The PDK used here is ASAP7 with modified .lib files: the timing, capacitance and power values were changed, while the .lef, .gds and wire RC files are unchanged. All results below are for the modified .lib, and differ from what the original PDK gives.

### config.mk
export PLATFORM = asap7
export DESIGN_NAME = sseg_scan_decoder
export DESIGN_NICKNAME = d
export VERILOG_FILES = /design/src/rtl/sseg_scan_decoder.sv
export SDC_FILE = /design/constraint.sdc
export NUM_CORES = 1
export LEC_CHECK = 0
export BC_NLDM_LIB_FILES = /design/modified/asap7sc7p5t_AO_RVT_FF_nldm_211120.lib /design/modified/asap7sc7p5t_INVBUF_RVT_FF_nldm_220122.lib /design/modified/asap7sc7p5t_OA_RVT_FF_nldm_211120.lib /design/modified/asap7sc7p5t_SIMPLE_RVT_FF_nldm_211120.lib /design/modified/asap7sc7p5t_SEQ_RVT_FF_nldm_220123.lib
export BUFFER_PORTS_ARGS = -buffer_cell BUFx2_ASAP7_75t_R
export CORE_UTILIZATION = 55
export CORNER = BC
export CTS_CLUSTER_SIZE = 28
export DETAILED_ROUTE_END_ITERATION = 10
export GPL_ROUTABILITY_DRIVEN = 0
export GPL_TIMING_DRIVEN = 0
export MAX_ROUTING_LAYER = M5
export PLACE_DENSITY_LB_ADDON = 0.15
export SETUP_SLACK_MARGIN = 2.0
export SLEW_MARGIN = 20
export SYNTH_ARGS = -nofsm -noshare
export SYNTH_HDL_FRONTEND = slang
export SYNTH_SLANG_ARGS = --single-unit
### constraint.sdc
# times in ps, capacitances in fF
create_clock -name clk_amisha -period 460 [get_ports clk_amisha]
set_input_delay 46 -clock clk_amisha [delete_from_list [all_inputs] [get_ports clk_amisha]]
set_output_delay 46 -clock clk_amisha [all_outputs]
set_load 2 [all_outputs]
### src/rtl/sseg_scan_decoder.sv
// Receive side of a multiplexed 7-segment bus: samples the anode/segment bus, debounces
// each digit dwell and decodes the segment patterns back into digit codes and decimal points.
module sseg_scan_decoder #(
  parameter int unsigned STABLE_CNT = 4,
  parameter int unsigned TIMEOUT    = 1024
) (
  input  logic        clk_amisha,
  input  logic        reset_amisha,
  input  logic [3:0]  an_amisha,
  input  logic [7:0]  sseg_amisha,
  output logic [15:0] digit_val_amisha,
  output logic [7:0]  digit_cls_amisha,
  output logic [3:0]  dp_amisha,
  output logic        frame_tick_amisha,
  output logic        stale_amisha,
  output logic        err_amisha
);

  localparam int unsigned TW    = (TIMEOUT > 1) ? $clog2(TIMEOUT) : 1;
  localparam logic [3:0]  SC    = 4'(STABLE_CNT);
  localparam logic [TW-1:0] TLAST = TW'(TIMEOUT - 1);

  typedef enum logic [1:0] {
    ClsHex     = 2'd0,
    ClsMinus   = 2'd1,
    ClsBlank   = 2'd2,
    ClsInvalid = 2'd3
  } cls_e;

  typedef enum logic {
    StCollect,
    StTick
  } state_e;

  logic [11:0]   r_s;
  logic [11:0]   r_p1;
  logic [3:0]    r_cnt;
  logic [3:0]    w_cnt_d;
  logic          r_hit;
  logic [3:0]    w_an;
  logic [7:0]    w_seg;
  logic [1:0]    w_idx;
  logic          w_onehot;
  logic          w_multi;
  cls_e          w_cls;
  logic [3:0]    w_val;
  logic          w_cap;
  logic          w_err_set;
  logic [3:0]    w_bit;
  logic [3:0]    w_mask_or;
  state_e        r_state;
  state_e        w_state_d;
  logic [3:0]    r_mask;
  logic [3:0]    w_mask_d;
  logic [15:0]   r_val;
  logic [7:0]    r_cls;
  logic [3:0]    r_dp;
  logic          r_err;
  logic          r_stale;
  logic [TW-1:0] r_tcnt;
  logic          w_tick;

  // Idle value is a blanking gap so a bus held through reset still needs a full dwell.
  always_ff @(posedge clk_amisha) begin
    if (reset_amisha) begin
      r_s   <= 12'hFFF;
      r_p1  <= 12'hFFF;
      r_cnt <= 4'd0;
      r_hit <= 1'b0;
    end else begin
      r_s   <= {an_amisha, sseg_amisha};
      r_p1  <= r_s;
      r_cnt <= w_cnt_d;
      r_hit <= (w_cnt_d == SC) && (r_cnt != SC);
    end
  end

  always_comb begin
    w_cnt_d = r_cnt;
    if (r_s != r_p1) begin
      w_cnt_d = 4'd1;
    end else if (r_cnt != SC) begin
      w_cnt_d = r_cnt + 4'd1;
    end
  end

  // r_p1 still holds the settled value in the cycle after the counter saturates.
  assign w_an  = r_p1[11:8];
  assign w_seg = r_p1[7:0];

  always_comb begin
    w_idx    = 2'd0;
    w_onehot = 1'b0;
    w_multi  = 1'b0;
    unique case (w_an)
      4'b1110: begin w_idx = 2'd0; w_onehot = 1'b1; end
      4'b1101: begin w_idx = 2'd1; w_onehot = 1'b1; end
      4'b1011: begin w_idx = 2'd2; w_onehot = 1'b1; end
      4'b0111: begin w_idx = 2'd3; w_onehot = 1'b1; end
      4'b1111: ;
      default: w_multi = 1'b1;
    endcase
  end

  always_comb begin
    w_cls = ClsHex;
    w_val = 4'h0;
    unique case (w_seg[6:0])
      7'b0000001: w_val = 4'h0;
      7'b1001111: w_val = 4'h1;
      7'b0010010: w_val = 4'h2;
      7'b0000110: w_val = 4'h3;
      7'b1001100: w_val = 4'h4;
      7'b0100100: w_val = 4'h5;
      7'b0100000: w_val = 4'h6;
      7'b0001111: w_val = 4'h7;
      7'b0000000: w_val = 4'h8;
      7'b0000100: w_val = 4'h9;
      7'b0001000: w_val = 4'hA;
      7'b1100000: w_val = 4'hB;
      7'b0110001: w_val = 4'hC;
      7'b1000010: w_val = 4'hD;
      7'b0110000: w_val = 4'hE;
      7'b0111000: w_val = 4'hF;
      7'b1111110: w_cls = ClsMinus;
      7'b1111111: w_cls = ClsBlank;
      default:    w_cls = ClsInvalid;
    endcase
  end

  assign w_cap     = r_hit && w_onehot;
  assign w_err_set = r_hit && w_multi;
  assign w_bit     = 4'b0001 << w_idx;
  assign w_mask_or = r_mask | w_bit;
  assign w_tick    = (r_state == StTick);

  always_ff @(posedge clk_amisha) begin
    if (reset_amisha) begin
      r_state <= StCollect;
      r_mask  <= 4'h0;
    end else begin
      r_state <= w_state_d;
      r_mask  <= w_mask_d;
    end
  end

  always_comb begin
    w_state_d = r_state;
    w_mask_d  = r_mask;
    unique case (r_state)
      StCollect: begin
        if (w_cap) begin
          w_mask_d = w_mask_or;
          if (w_mask_or == 4'hF) begin
            w_state_d = StTick;
          end
        end
      end
      StTick: begin
        // A capture landing in the tick cycle seeds the next frame.
        w_mask_d  = w_cap ? w_bit : 4'h0;
        w_state_d = StCollect;
      end
      default: w_state_d = StCollect;
    endcase
  end

  always_ff @(posedge clk_amisha) begin
    if (reset_amisha) begin
      r_val <= 16'h0000;
      r_cls <= 8'hAA;
      r_dp  <= 4'h0;
      r_err <= 1'b0;
    end else begin
      if (w_cap) begin
        r_val[{w_idx, 2'b00} +: 4] <= w_val;
        r_cls[{w_idx, 1'b0} +: 2]  <= w_cls;
        r_dp[w_idx]                <= ~w_seg[7];
      end
      if (w_err_set) begin
        r_err <= 1'b1;
      end
    end
  end

  always_ff @(posedge clk_amisha) begin
    if (reset_amisha) begin
      r_tcnt  <= '0;
      r_stale <= 1'b0;
    end else if (w_tick) begin
      r_tcnt  <= '0;
      r_stale <= 1'b0;
    end else if (r_tcnt == TLAST) begin
      r_stale <= 1'b1;
    end else begin
      r_tcnt <= r_tcnt + TW'(1);
    end
  end

  assign digit_val_amisha  = r_val;
  assign digit_cls_amisha  = r_cls;
  assign dp_amisha         = r_dp;
  assign frame_tick_amisha = w_tick;
  assign stale_amisha      = r_stale;
  assign err_amisha        = r_err;

endmodule

### asap7_excerpts/config.mk
# From asap7/config.mk (excerpt)
# A value set with ?= is a default, which the design's own settings replace.
export DONT_USE_CELLS          = *x1p*_ASAP7* *xp*_ASAP7*
export DONT_USE_CELLS          += SDF* ICG*
export IO_PLACER_H             ?= M4
export IO_PLACER_V             ?= M5
export MIN_ROUTING_LAYER       ?= M2
export MIN_CLK_ROUTING_LAYER   ?= M4
export MAX_ROUTING_LAYER       ?= M7
### asap7_excerpts/tech.lef
# From asap7/lef/asap7_tech_1x_201209.lef (excerpt)
LAYER M1
  TYPE ROUTING ;
  DIRECTION VERTICAL ;
  PITCH 0.036 ;
  WIDTH 0.018 ;
END M1
LAYER M2
  TYPE ROUTING ;
  DIRECTION HORIZONTAL ;
  WIDTH 0.018 ;
  PITCH 0.045 0.036 ;
END M2
LAYER M3
  TYPE ROUTING ;
  DIRECTION VERTICAL ;
  PITCH 0.036 ;
  WIDTH 0.018 ;
END M3
LAYER M4
  TYPE ROUTING ;
  DIRECTION HORIZONTAL ;
  PITCH 0.048 ;
  WIDTH 0.024 ;
END M4
LAYER M5
  TYPE ROUTING ;
  DIRECTION VERTICAL ;
  PITCH 0.048 ;
  WIDTH 0.024 ;
END M5
LAYER M6
  TYPE ROUTING ;
  DIRECTION HORIZONTAL ;
  PITCH 0.064 ;
  WIDTH 0.032 ;
END M6
LAYER M7
  TYPE ROUTING ;
  DIRECTION VERTICAL ;
  PITCH 0.064 ;
  WIDTH 0.032 ;
  TYPE ROUTING ;
  DIRECTION VERTICAL ;
END M7
# From asap7/lef/asap7sc7p5t_28_R_1x_220121a.lef (excerpt)
SITE asap7sc7p5t
  CLASS CORE ;
  SIZE 0.054 BY 0.270 ;
END asap7sc7p5t
### asap7_excerpts/setRC.tcl
# From asap7/setRC.tcl (excerpt)
# kohm/um and fF/um, for estimates until the routed wires are extracted.
set_layer_rc -layer M2 -resistance 4.62311E-02 -capacitance 1.84542E-01
set_layer_rc -layer M3 -resistance 3.63251E-02 -capacitance 1.53955E-01
set_layer_rc -layer M4 -resistance 2.03083E-02 -capacitance 1.89434E-01
set_layer_rc -layer M5 -resistance 1.93005E-02 -capacitance 1.71593E-01
set_layer_rc -layer M6 -resistance 1.18619E-02 -capacitance 1.76146E-01
set_layer_rc -layer M7 -resistance 1.25311E-02 -capacitance 1.47030E-01
set_wire_rc -signal -resistance 3.23151E-02 -capacitance 1.73323E-01
set_wire_rc -clock -resistance 5.13971E-02 -capacitance 1.44549E-01
### asap7_excerpts/modified/cells.lib
/* modified .lib: these are not the original PDK's values */
/* An excerpt, not the whole library; the values are the modified ones that the flow read. It holds,
   for a selection of cell families, the type with the most total area after synthesis. Some cells
   of the worst setup path after layout are included. Some of that path's arcs have their delay
   table, with only the index points near the path's slews and loads. Where several tables fit an
   arc's edges, the slowest sets its delay; tables that set no delay on this path are left out. The
   other tables are samples, cut to their first index points. Units and nominal conditions, the same
   in each file, are given once. Other cells, attributes and tables are omitted. */
/* /design/modified/asap7sc7p5t_AO_RVT_FF_nldm_211120.lib (modified) */
library (asap7sc7p5t_AO_RVT_FF_nldm_211120) {
  delay_model : table_lookup;
  capacitive_load_unit (1,ff);
  leakage_power_unit : "1pW";
  time_unit : "1ps";
  voltage_unit : "1V";
  input_threshold_pct_fall : 50;
  input_threshold_pct_rise : 50;
  nom_voltage : 0.77;
  output_threshold_pct_fall : 50;
  output_threshold_pct_rise : 50;
  slew_lower_threshold_pct_fall : 10;
  slew_lower_threshold_pct_rise : 10;
  slew_upper_threshold_pct_fall : 90;
  slew_upper_threshold_pct_rise : 90;
  lu_table_template (delay_template_7x7_x1) {
    variable_1 : input_net_transition;
    variable_2 : total_output_net_capacitance;
  }
  cell (AO21x1_ASAP7_75t_R) {
    area : 0.08748;
    leakage_power () {
      value : 51.6695;
    }
    pin (Y) {
      direction : output;
      function : "(A1 * A2) + (B)";
      max_capacitance : 46.08;
      timing () {
        related_pin : "A1";
        timing_sense : positive_unate;
        timing_type : combinational;
        cell_rise (delay_template_7x7_x1) {
          index_1 ("5, 10");
          index_2 ("0.72, 1.44, 2.88");
          values ( \
            "13.6591, 16.1789, 20.6923", \
            "14.6317, 17.1556, 21.663" \
          );
        }
      }
    }
    pin (A1) {
      direction : input;
      capacitance : 0.514607;
    }
    pin (A2) {
      direction : input;
      capacitance : 0.526364;
    }
    pin (B) {
      direction : input;
      capacitance : 0.526604;
    }
  }
}
/* /design/modified/asap7sc7p5t_INVBUF_RVT_FF_nldm_220122.lib (modified) */
library (asap7sc7p5t_INVBUF_RVT_FF_nldm_211120) {
  lu_table_template (delay_template_7x7_x1) {
    variable_1 : input_net_transition;
    variable_2 : total_output_net_capacitance;
  }
  cell (BUFx2_ASAP7_75t_R) {
    area : 0.0729;
    leakage_power () {
      value : 49.5778;
    }
    pin (Y) {
      direction : output;
      function : "A";
      max_capacitance : 92.16;
    }
    pin (A) {
      direction : input;
      capacitance : 0.496256;
    }
  }
  cell (BUFx6f_ASAP7_75t_R) {
    area : 0.1458;
    pin (Y) {
      direction : output;
      function : "A";
      max_capacitance : 184.32;
      timing () {
        related_pin : "A";
        timing_sense : positive_unate;
        timing_type : combinational;
        cell_rise (delay_template_7x7_x1) {
          index_1 ("20, 40");
          index_2 ("2.88, 5.76, 11.52");
          values ( \
            "16.8194, 18.7001, 21.9172", \
            "20.64, 22.5733, 25.871" \
          );
        }
      }
    }
    pin (A) {
      direction : input;
      capacitance : 1.14652;
    }
  }
  cell (INVx1_ASAP7_75t_R) {
    area : 0.04374;
    leakage_power () {
      value : 21.8529;
    }
    pin (Y) {
      direction : output;
      function : "!A";
      max_capacitance : 46.08;
      timing () {
        related_pin : "A";
        timing_sense : negative_unate;
        timing_type : combinational;
        cell_rise (delay_template_7x7_x1) {
          index_1 ("5, 10, 20");
          index_2 ("0.72, 1.44");
          values ( \
            "5.35398, 7.38976", \
            "6.87759, 9.12331", \
            "9.03379, 12.0168" \
          );
        }
      }
    }
    pin (A) {
      direction : input;
      capacitance : 0.464927;
    }
  }
}
/* /design/modified/asap7sc7p5t_OA_RVT_FF_nldm_211120.lib (modified) */
library (asap7sc7p5t_OA_RVT_FF_nldm_211120) {
  lu_table_template (delay_template_7x7_x1) {
    variable_1 : input_net_transition;
    variable_2 : total_output_net_capacitance;
  }
  power_lut_template (power_template_7x7_x1) {
    variable_1 : input_transition_time;
    variable_2 : total_output_net_capacitance;
  }
  cell (OA211x2_ASAP7_75t_R) {
    area : 0.11664;
    leakage_power () {
      value : 72.5142;
    }
    pin (Y) {
      direction : output;
      function : "(A1 * B * C) + (A2 * B * C)";
      max_capacitance : 92.16;
      timing () {
        related_pin : "A1";
        timing_sense : positive_unate;
        timing_type : combinational;
        cell_rise (delay_template_7x7_x1) {
          index_1 ("5, 10");
          index_2 ("1.44, 2.88");
          values ( \
            "20.5205, 23.5781", \
            "22.0254, 24.9815" \
          );
        }
      }
      internal_power () {
        related_pin : "C";
        when : "(!A1 * A2 * B)";
        rise_power (power_template_7x7_x1) {
          index_1 ("5, 10, 20");
          index_2 ("1.44, 2.88, 5.76");
          values ( \
            "0.333782, 0.342508, 0.355938", \
            "0.330687, 0.339117, 0.352663", \
            "0.326845, 0.333967, 0.338121" \
          );
        }
      }
    }
    pin (A1) {
      direction : input;
      capacitance : 0.524931;
    }
    pin (A2) {
      direction : input;
      capacitance : 0.553306;
    }
    pin (B) {
      direction : input;
      capacitance : 0.423906;
    }
    pin (C) {
      direction : input;
      capacitance : 0.433843;
    }
  }
}
/* /design/modified/asap7sc7p5t_SIMPLE_RVT_FF_nldm_211120.lib (modified) */
library (asap7sc7p5t_SIMPLE_RVT_FF_nldm_250407) {
  lu_table_template (delay_template_7x7) {
    variable_1 : input_net_transition;
    variable_2 : total_output_net_capacitance;
  }
  power_lut_template (power_template_7x7) {
    variable_1 : input_transition_time;
    variable_2 : total_output_net_capacitance;
  }
  cell (AND2x2_ASAP7_75t_R) {
    area : 0.08748;
    cell_leakage_power : 98.7007;
    leakage_power () {
      value : 98.7007;
    }
    pin (Y) {
      direction : output;
      function : "(A * B)";
      max_capacitance : 92.16;
    }
    pin (A) {
      direction : input;
      capacitance : 0.41849;
    }
    pin (B) {
      direction : input;
      capacitance : 0.426988;
    }
  }
  cell (AND5x2_ASAP7_75t_R) {
    area : 0.2916;
    pin (Y) {
      direction : output;
      function : "(A * B * C * D * E)";
      max_capacitance : 368.64;
      timing () {
        related_pin : "E";
        timing_sense : positive_unate;
        timing_type : combinational;
        cell_rise (delay_template_7x7) {
          index_1 ("5, 10, 20");
          index_2 ("5.76, 11.52");
          values ( \
            "36.9773, 46.3366", \
            "37.8191, 47.182", \
            "39.0886, 48.4512" \
          );
        }
      }
    }
    pin (A) {
      direction : input;
      capacitance : 0.804106;
    }
    pin (B) {
      direction : input;
      capacitance : 0.768564;
    }
    pin (C) {
      direction : input;
      capacitance : 0.792089;
    }
    pin (D) {
      direction : input;
      capacitance : 0.767447;
    }
    pin (E) {
      direction : input;
      capacitance : 0.758774;
    }
  }
  cell (MAJx2_ASAP7_75t_R) {
    area : 0.13122;
    cell_leakage_power : 146.945;
    leakage_power () {
      value : 146.945;
    }
    pin (Y) {
      direction : output;
      function : "(A * B) + (A * C) + (B * C)";
      max_capacitance : 92.16;
      timing () {
        related_pin : "A";
        timing_sense : positive_unate;
        timing_type : combinational;
        cell_rise (delay_template_7x7) {
          index_1 ("5, 10, 20");
          index_2 ("1.44, 2.88, 5.76");
          values ( \
            "24.7838, 28.6182, 35.1777", \
            "26.9378, 30.7662, 37.3098", \
            "31.1987, 35.0158, 41.544" \
          );
        }
      }
    }
    pin (A) {
      direction : input;
      capacitance : 0.640286;
    }
    pin (B) {
      direction : input;
      capacitance : 1.21318;
    }
    pin (C) {
      direction : input;
      capacitance : 1.04475;
    }
  }
  cell (NAND2x1_ASAP7_75t_R) {
    area : 0.08748;
    cell_leakage_power : 45.2741;
    leakage_power () {
      value : 45.2741;
    }
    pin (Y) {
      direction : output;
      function : "(!A) + (!B)";
      max_capacitance : 46.08;
      timing () {
        related_pin : "A";
        timing_sense : negative_unate;
        timing_type : combinational;
        cell_rise (delay_template_7x7) {
          index_1 ("5, 10");
          index_2 ("0.72, 1.44, 2.88");
          values ( \
            "6.97945, 8.78148, 12.2844", \
            "8.45458, 10.2674, 13.7941" \
          );
        }
      }
      internal_power () {
        related_pin : "B";
        rise_power (power_template_7x7) {
          index_1 ("5, 10, 20");
          index_2 ("0.72, 1.44");
          values ( \
            "0.274532, 0.300152", \
            "0.250389, 0.272617", \
            "0.241854, 0.255152" \
          );
        }
      }
    }
    pin (A) {
      direction : input;
      capacitance : 0.895553;
    }
    pin (B) {
      direction : input;
      capacitance : 0.896856;
    }
  }
  cell (NOR2x1_ASAP7_75t_R) {
    area : 0.08748;
    cell_leakage_power : 51.8364;
    leakage_power () {
      value : 51.8364;
    }
    pin (Y) {
      direction : output;
      function : "(!A * !B)";
      max_capacitance : 46.08;
      timing () {
        related_pin : "B";
        timing_sense : negative_unate;
        timing_type : combinational;
        cell_rise (delay_template_7x7) {
          index_1 ("5, 10, 20, 40");
          index_2 ("1.44, 2.88, 5.76");
          values ( \
            "6.03089, 8.90728, 14.553", \
            "7.16688, 10.0667, 15.7336", \
            "9.0459, 12.44, 18.135", \
            "11.4804, 15.9122, 22.8685" \
          );
        }
      }
    }
    pin (A) {
      direction : input;
      capacitance : 0.91513;
    }
    pin (B) {
      direction : input;
      capacitance : 0.92752;
    }
  }
  cell (OR2x2_ASAP7_75t_R) {
    area : 0.08748;
    cell_leakage_power : 104.663;
    leakage_power () {
      value : 104.663;
    }
    pin (Y) {
      direction : output;
      function : "(A) + (B)";
      max_capacitance : 92.16;
    }
    pin (A) {
      direction : input;
      capacitance : 0.447813;
    }
    pin (B) {
      direction : input;
      capacitance : 0.446193;
    }
  }
  cell (OR4x1_ASAP7_75t_R) {
    area : 0.10206;
    pin (Y) {
      direction : output;
      function : "(A) + (B) + (C) + (D)";
      max_capacitance : 46.08;
      timing () {
        related_pin : "D";
        timing_sense : positive_unate;
        timing_type : combinational;
        cell_fall (delay_template_7x7) {
          index_1 ("5, 10");
          index_2 ("0.72, 1.44, 2.88");
          values ( \
            "28.7895, 32.0413, 37.3602", \
            "29.6878, 32.9372, 38.2505" \
          );
        }
      }
    }
    pin (A) {
      direction : input;
      capacitance : 0.512405;
    }
    pin (B) {
      direction : input;
      capacitance : 0.478643;
    }
    pin (C) {
      direction : input;
      capacitance : 0.477621;
    }
    pin (D) {
      direction : input;
      capacitance : 0.491746;
    }
  }
  cell (XOR2x2_ASAP7_75t_R) {
    area : 0.16038;
    cell_leakage_power : 198.727;
    leakage_power () {
      value : 198.727;
    }
    pin (Y) {
      direction : output;
      function : "(A * !B) + (!A * B)";
      max_capacitance : 92.16;
      timing () {
        related_pin : "A";
        timing_sense : negative_unate;
        timing_type : combinational;
        when : "B";
        cell_fall (delay_template_7x7) {
          index_1 ("10, 20, 40");
          index_2 ("1.44, 2.88, 5.76");
          values ( \
            "17.2262, 19.0357, 22.1658", \
            "18.9863, 20.7929, 23.928", \
            "21.1693, 22.9787, 26.1108" \
          );
        }
      }
    }
    pin (A) {
      direction : input;
      capacitance : 0.876327;
    }
    pin (B) {
      direction : input;
      capacitance : 0.951931;
    }
  }
}
/* /design/modified/asap7sc7p5t_SEQ_RVT_FF_nldm_220123.lib (modified) */
library (asap7sc7p5t_SEQ_RVT_FF_nldm_220123) {
  lu_table_template (delay_template_7x7) {
    variable_1 : input_net_transition;
    variable_2 : total_output_net_capacitance;
  }
  power_lut_template (passive_power_template_7x1) {
    variable_1 : input_transition_time;
  }
  cell (DFFHQNx1_ASAP7_75t_R) {
    area : 0.2916;
    leakage_power () {
      value : 110.01;
    }
    pin (QN) {
      direction : output;
      function : "IQN";
      max_capacitance : 46.08;
      timing () {
        related_pin : "CLK";
        timing_sense : non_unate;
        timing_type : rising_edge;
        cell_rise (delay_template_7x7) {
          index_1 ("10, 20, 40");
          index_2 ("1.44, 2.88");
          values ( \
            "39.7779, 45.3944", \
            "42.4618, 48.0708", \
            "46.285, 51.8921" \
          );
        }
      }
    }
    pin (CLK) {
      direction : input;
      capacitance : 0.407168;
      internal_power () {
        when : "(!D * !QN)";
        fall_power (passive_power_template_7x1) {
          index_1 ("5, 10, 20");
          values ( \
            "0.722639, 0.716806, 0.711614" \
          );
        }
      }
    }
    pin (D) {
      direction : input;
      capacitance : 0.484653;
    }
    ff (IQN,IQNN) {
      clocked_on : "CLK";
      next_state : "!D";
    }
  }
}
The following results are with the modified .lib, not the original.
## After elaboration in Yosys (flattened, before gate mapping)

Cells that the tools add are included.

- Flip-flop bits (word level): 74
- Input bits: 14
- Output and inout port bits: 31
- Logic and storage cells: 81

- Add/subtract/negate cells: 4
- Order comparisons: 2
- Equal/unequal tests: 28
- Shift operators: 5
- Multiplexer cells: 18
- Bitwise logic cells: 3
- Reductions and logical operators: 9

Operator list:

| cell | count |
|---|---|
| $pmux W4 S15 | 1 |
| $eq A7 B7 Y1 const B | 6 |
| $eq A7 B6 Y1 const B | 5 |
| $eq A4 B4 Y1 const B | 5 |
| $bwmux W16 | 1 |
| $mux W4 | 4 |
| $reduce_or A16 Y1 | 1 |
| $shift A4 B6 Y16 const A | 1 |
| $shiftx A4 B6 Y16 | 1 |
| $eq A7 B3 Y1 const B | 2 |
| $eq A7 B4 Y1 const B | 2 |
| $ne A12 B12 Y1 | 1 |
| $pmux W2 S3 | 2 |
| $add A10 B1 Y10 const B | 1 |
| $eq A10 B10 Y1 const B | 1 |
| $bwmux W8 | 1 |
| $eq A4 B3 Y1 const B | 2 |
| $pmux W4 S2 | 1 |
| $shift A2 B5 Y8 const A | 1 |
| $shiftx A2 B5 Y8 | 1 |
| $eq A7 B1 Y1 const B | 1 |
| $eq A7 B5 Y1 const B | 1 |
| $logic_not A7 Y1 | 1 |
| $neg A4 Y6 | 1 |
| 17 further kinds | 25 |

## Logic depth before layout (Yosys ltp)

- Depth after elaboration: 8
- Mapped depth: 7
- Mapped depth without buffers: 6

## Worst setup path before layout

No wires, ideal clock.

- Path kind: register to register
- From: reg r_p1[2]
- To: reg r_hit
- Data arrival time: 202.3 ps
- Data required time: 444.1 ps
- Slack: 241.8 ps
- Cell stages (with the launch flop): 8
- Buffers on the path: 1
- Period minus slack after synthesis: 218.2 ps
- Cells stage by stage: DFFHQNx1 -> BUFx6f -> XOR2x2 -> OR4x1 -> OR5x1 -> OR5x1 -> NOR2x1 -> AND5x2

- Cells in the longest elaborated chain, start to end: 4

Ends and longest elaborated chain:

| element | RTL line | text |
|---|---|---|
| from (decl) | 36 | `logic [11:0] r_p1;` |
| from (signal assigned) | 72 | `r_p1 <= r_s;` |
| $ne A12 B12 Y1 | 80 | `if (r_s != r_p1) begin` |
| $mux W4 | 80 |  |
| $eq A4 B3 Y1 | 74 | `r_hit <= (w_cnt_d == SC) && (r_cnt != SC);` |
| $logic_and A1 B1 Y1 | 74 |  |
| to (signal assigned) | 74 |  |
| to (decl) | 39 | `logic r_hit;` |

No other way between the ends.
A chain may end at the register's enable or synchronous reset.

## Worst setup path after layout

Same ends and word-level chain as after synthesis.

## Use of the excerpt's cells after synthesis

Instances and area:

| library cell | count | area (um^2) |
|---|---|---|
| DFFHQNx1 | 74 | 21.578 |
| NAND2x1 | 39 | 3.412 |
| OA211x2 | 28 | 3.266 |
| XOR2x2 | 17 | 2.726 |
| INVx1 | 56 | 2.449 |
| OR2x2 | 22 | 1.925 |
| OR4x1 | 12 | 1.225 |
| BUFx2 | 16 | 1.166 |
| AND2x2 | 13 | 1.137 |
| AO21x1 | 9 | 0.787 |
| NOR2x1 | 9 | 0.787 |
| AND5x2 | 1 | 0.292 |
| BUFx6f | 1 | 0.146 |
| MAJx2 | 1 | 0.131 |
| other types (17) | 78 | 8.354 |
| all cells | 376 | 49.382 |

## Slew, load and delay along the final worst setup path

Loads are pin plus wire capacitance. Wire resistance can move a delay away from a plain table lookup.

- Path kind: register to register
- Clock arrival at the launching flip-flop: 47.4 ps

Arcs:

| library cell | arc | edges | input wire delay (ps) | input transition (ps) | fanout | load capacitance (fF) | cell delay (ps) |
|---|---|---|---|---|---|---|---|
| DFFHQNx1 | CLK->QN | rise->rise | 0.0 | 23.7 | 3 | 2.22 | 46.1 |
| BUFx6f | A->Y | rise->rise | 0.1 | 22.9 | 10 | 7.35 | 19.8 |
| XOR2x2 | A->Y | rise->fall | 0.9 | 12.9 | 1 | 0.56 | 16.6 |
| OR4x1 | D->Y | fall->fall | 0.0 | 5.4 | 1 | 0.71 | 28.8 |
| OR5x1 | A->Y | fall->fall | 0.1 | 11.0 | 1 | 0.83 | 30.0 |
| OR5x1 | A->Y | fall->fall | 0.1 | 13.3 | 2 | 1.63 | 34.4 |
| NOR2x1 | B->Y | fall->rise | 0.1 | 18.6 | 4 | 2.53 | 11.2 |
| AND5x2 | E->Y | rise->rise | 0.2 | 15.6 | 1 | 0.52 | 30.0 |

- Data arrival time: 266.0 ps
- Data required time: 499.6 ps
- Slack: 233.7 ps

The following results are with the modified .lib, not the original.
==> PnR_summary.wiki <==
{| class="wikitable"
! Metric !! Value
|-
| Fmax || 4418 MHz
|-
| Synthesized area per cell || 0.1313 sq um
|-
| Crit path capture type || register
|-
| Most common cell in the synthesized netlist || DFFHQNx1_ASAP7_75t_R
|-
| Chip Height || 11.48 um
|-
| Area Overhead vs Synth || 13.58%
|-
| Root buf cell || BUFx2_ASAP7_75t_R
|-
| Sum of negative setup slack || 0 ps
|-
| Synthesized-area fraction occupied by and/or/nand/nor cells || 0.2731
|-
| Synthesized-area fraction occupied by adder cells || 0.002657
|-
| Maximum ir drop on the vdd rail || 2.546 mV
|-
| Overall track demand over capacity in global routing || 0.1018
|-
| H-tree level count || 3
|-
| Final net count || 445
|-
| Initial Utilization || 0.5725
|-
| Synthesized net count || 390
|-
| Number of global-route vias before repair || 3020
|-
| Worst-case clock buffer depth || 2
|-
| Synthesis-stage register bit count || 74
|-
| Number of buffers created by CTS || 9
|-
| Power per cell area || 8329 nW/um^2
|-
| Max Fanout on Critical Path || 10
|-
| Final wirelength || 811 um
|-
| Pre-CTS setup slack || 232.1 ps
|-
| Async S/R FF share, synth || 0
|-
| Antenna Diode Count || 0
|-
| Total power || 467.2 uW
|-
| Final setup vio count || 0
|-
| Global-route wire length before repair || 1.361 mm
|-
| Leakage component of the power || 29.64 nW
|-
| Compound-gate portion of the synthesized area || 0.1435
|-
| Number of core rows || 34
|-
| Clock transition at the register clock pins on the worst setup and hold paths after CTS || 24 ps
|-
| Post-route clock skew || 3.267 ps
|-
| Fin crit period || 226.3 ps
|-
| Area used by multi-input combinational logic || 23.75 sq um
|-
| Synthesized-area fraction occupied by xor and xnor cells || 0.06171
|-
| Placeable Area || 86.26 sq um
|-
| Area of the die || 131.7 sq um
|-
| Final ANT Viol Nets || 0
|-
| Number of DRC violations after detailed-routing iteration 0 || 83
|-
| Final clock period utilization by the worst path || 0.4920
|-
| Fraction of final layout cells sized beyond drive strength 1 || 0.4055
|-
| Main combinational cell family by area after synthesis || simple AND/OR/NAND/NOR gates
|-
| Drt first pass iters || 4
|-
| Residual DRC count || 0
|-
| Count of hold buffers inserted by post-cts repair || 0
|-
| Final Cell Area || 56.09 sq um
|-
| Number of unique standard cell types used by synthesis || 31
|-
| Count of final hold-check violations || 0
|-
| Maximum number of pins on one net before global-route repair || 12
|-
| Critical path data required time || 500 ps
|-
| Post-route setup slack || 233.7 ps
|-
| Total of buffers placed on input and output ports || 44
|-
| GR Overflow Total || 0
|-
| Count of filler cells inserted in the layout || 483
|-
| Worst slew slack as a fraction of its limit || 0.8749
|-
| Classification of the worst-slack hold path || in2reg
|-
| Vias/cell || 6.472
|-
| Synth Flop Type || DFFHQNx1_ASAP7_75t_R
|-
| HPWL after detailed placement || 613 um
|-
| Max-Cap Viols || 0
|-
| Cells resized by post-CTS repair || 0
|-
| Kind of start point of the critical path || register
|-
| RSZ-0062 raised after global routing || false
|-
| Core Util, Final || 0.6503
|-
| Cell types occupying the most area after synthesis || DFFHQNx1_ASAP7_75t_R, NAND2x1_ASAP7_75t_R, OA211x2_ASAP7_75t_R, XOR2x2_ASAP7_75t_R, INVx1_ASAP7_75t_R
|-
| Placed Instances || 488
|-
| Synth Warn # || 1
|-
| Total number of vias || 3249
|-
| Sequential share of the synthesized area || 0.4370
|-
| Worst-margin pin slew || 40.03 ps
|-
| Gate Count Post-Synth || 376
|-
| Setup Buffers After CTS || 0
|-
| Die width || 11.48 um
|-
| Hold WS || 11.98 ps
|-
| Share of the synthesized area in the top cell type || 0.4370
|-
| Area taken by flip-flops and latches || 21.58 sq um
|-
| Clock tree sinks || 74
|-
| Crit path arrival time || 266 ps
|-
| Final std cells w/o fill || 502
|-
| Largest area contributor in the netlist || DFFHQNx1_ASAP7_75t_R
|-
| Result of the run || completed
|-
| Commonest cells in the netlist || DFFHQNx1_ASAP7_75t_R, INVx1_ASAP7_75t_R, NAND2x1_ASAP7_75t_R
|-
| Number of primary I/O pins || 45
|-
| Synth Cell Area || 49.38 sq um
|-
| Number of pins with negative max-slew slack in the final report || 0
|-
| Post-Place Cell Area || 54.57 sq um
|-
| Critical path type || reg2reg
|-
| Clock latency at the later pin of the worst-skew pair || 47 ps
|-
| Mean routed wirelength per cell || 1.616 um
|-
| Clock tree from TritonCTS || built
|}
==> sequential cells by signal (all words and copies together) (netlist names) <==
name,cells
frame_tick_amisha,1
r_tcnt,10
r_mask,4
r_cnt,4
dp_amisha,4
r_hit,1
err_amisha,1
r_s,12
r_p1,12
digit_cls_amisha,8
digit_val_amisha,16
stale_amisha,1
==> power by group <==
group          switching [mW]  total (mW)  internal [mW]
Sequential            0.00421       0.246          0.242
Clock                  0.0675       0.181          0.113
Combinational          0.0152      0.0402         0.0249
==> worst max-delay path: stages (launching register included) <==
cell and delay (ps):
DFFHQNx1_ASAP7_75t_R 46, BUFx6f_ASAP7_75t_R 20, XOR2x2_ASAP7_75t_R 17, OR4x1_ASAP7_75t_R 29, OR5x1_ASAP7_75t_R 30, OR5x1_ASAP7_75t_R 34
NOR2x1_ASAP7_75t_R 11, AND5x2_ASAP7_75t_R 30
==> area by class of cell <==
class,instances,area share
Clock buffer,13,0.02521
Inverter,56,0.04367
Sequential cell,74,0.3847
Clock inverter,1,0.001820
Tap cell,68,0.03535
Buffer,20,0.02859
Timing Repair Buffer,44,0.05719
Multi-Input combinational cell,226,0.4234
==> cell families (layout without fill, tap and decap cells) <==
group,after synthesis,in the layout
buffers and inverters,76,134
AOI/OAI and AO/OA,62,62
adders and majority gates,1,1
and+or+nand+nor,144,144
DFF,74,74
xor gates and xnor gates,19,19
==> cells in the final DEF, fill, tap and decap left out, types with 5 or more instances in the layout <==
cell	n
OA211x2_ASAP7_75t_R	28
NAND2x1_ASAP7_75t_R	39
BUFx2_ASAP7_75t_R	69
OR2x2_ASAP7_75t_R	22
DFFHQNx1_ASAP7_75t_R	74
OR4x1_ASAP7_75t_R	12
OR5x1_ASAP7_75t_R	8
AND4x1_ASAP7_75t_R	5
NOR2x1_ASAP7_75t_R	9
INVx1_ASAP7_75t_R	56
AND2x2_ASAP7_75t_R	13
AO21x1_ASAP7_75t_R	9
OR3x1_ASAP7_75t_R	20
OA21x2_ASAP7_75t_R	14
AND3x1_ASAP7_75t_R	11
XOR2x2_ASAP7_75t_R	17
==> final timing paths <==
kind                     start  endpoint  slack [ps]  cells after the start
setup / recovery       r_p1[2]     r_hit         234                      7
hold / removal    an_amisha[3]   r_s[11]          12                      2
setup reg to reg       r_p1[2]     r_hit         234                      7
hold reg to reg         r_s[0]   r_p1[0]          32                      1
==> routing by layer <==
layer | up-vias | global-route usage | wire, um
M3 | 165 | 0.1439 | 376
M7 | - | - | 0
M6 | 0 | - | 0
M4 | 23 | 0.01773 | 61
M1 | 1363 | - | -
M5 | 0 | 0.02488 | 17
M2 | 1698 | 0.1963 | 356
No activity file was read; power rests on OpenSTA's default activity.
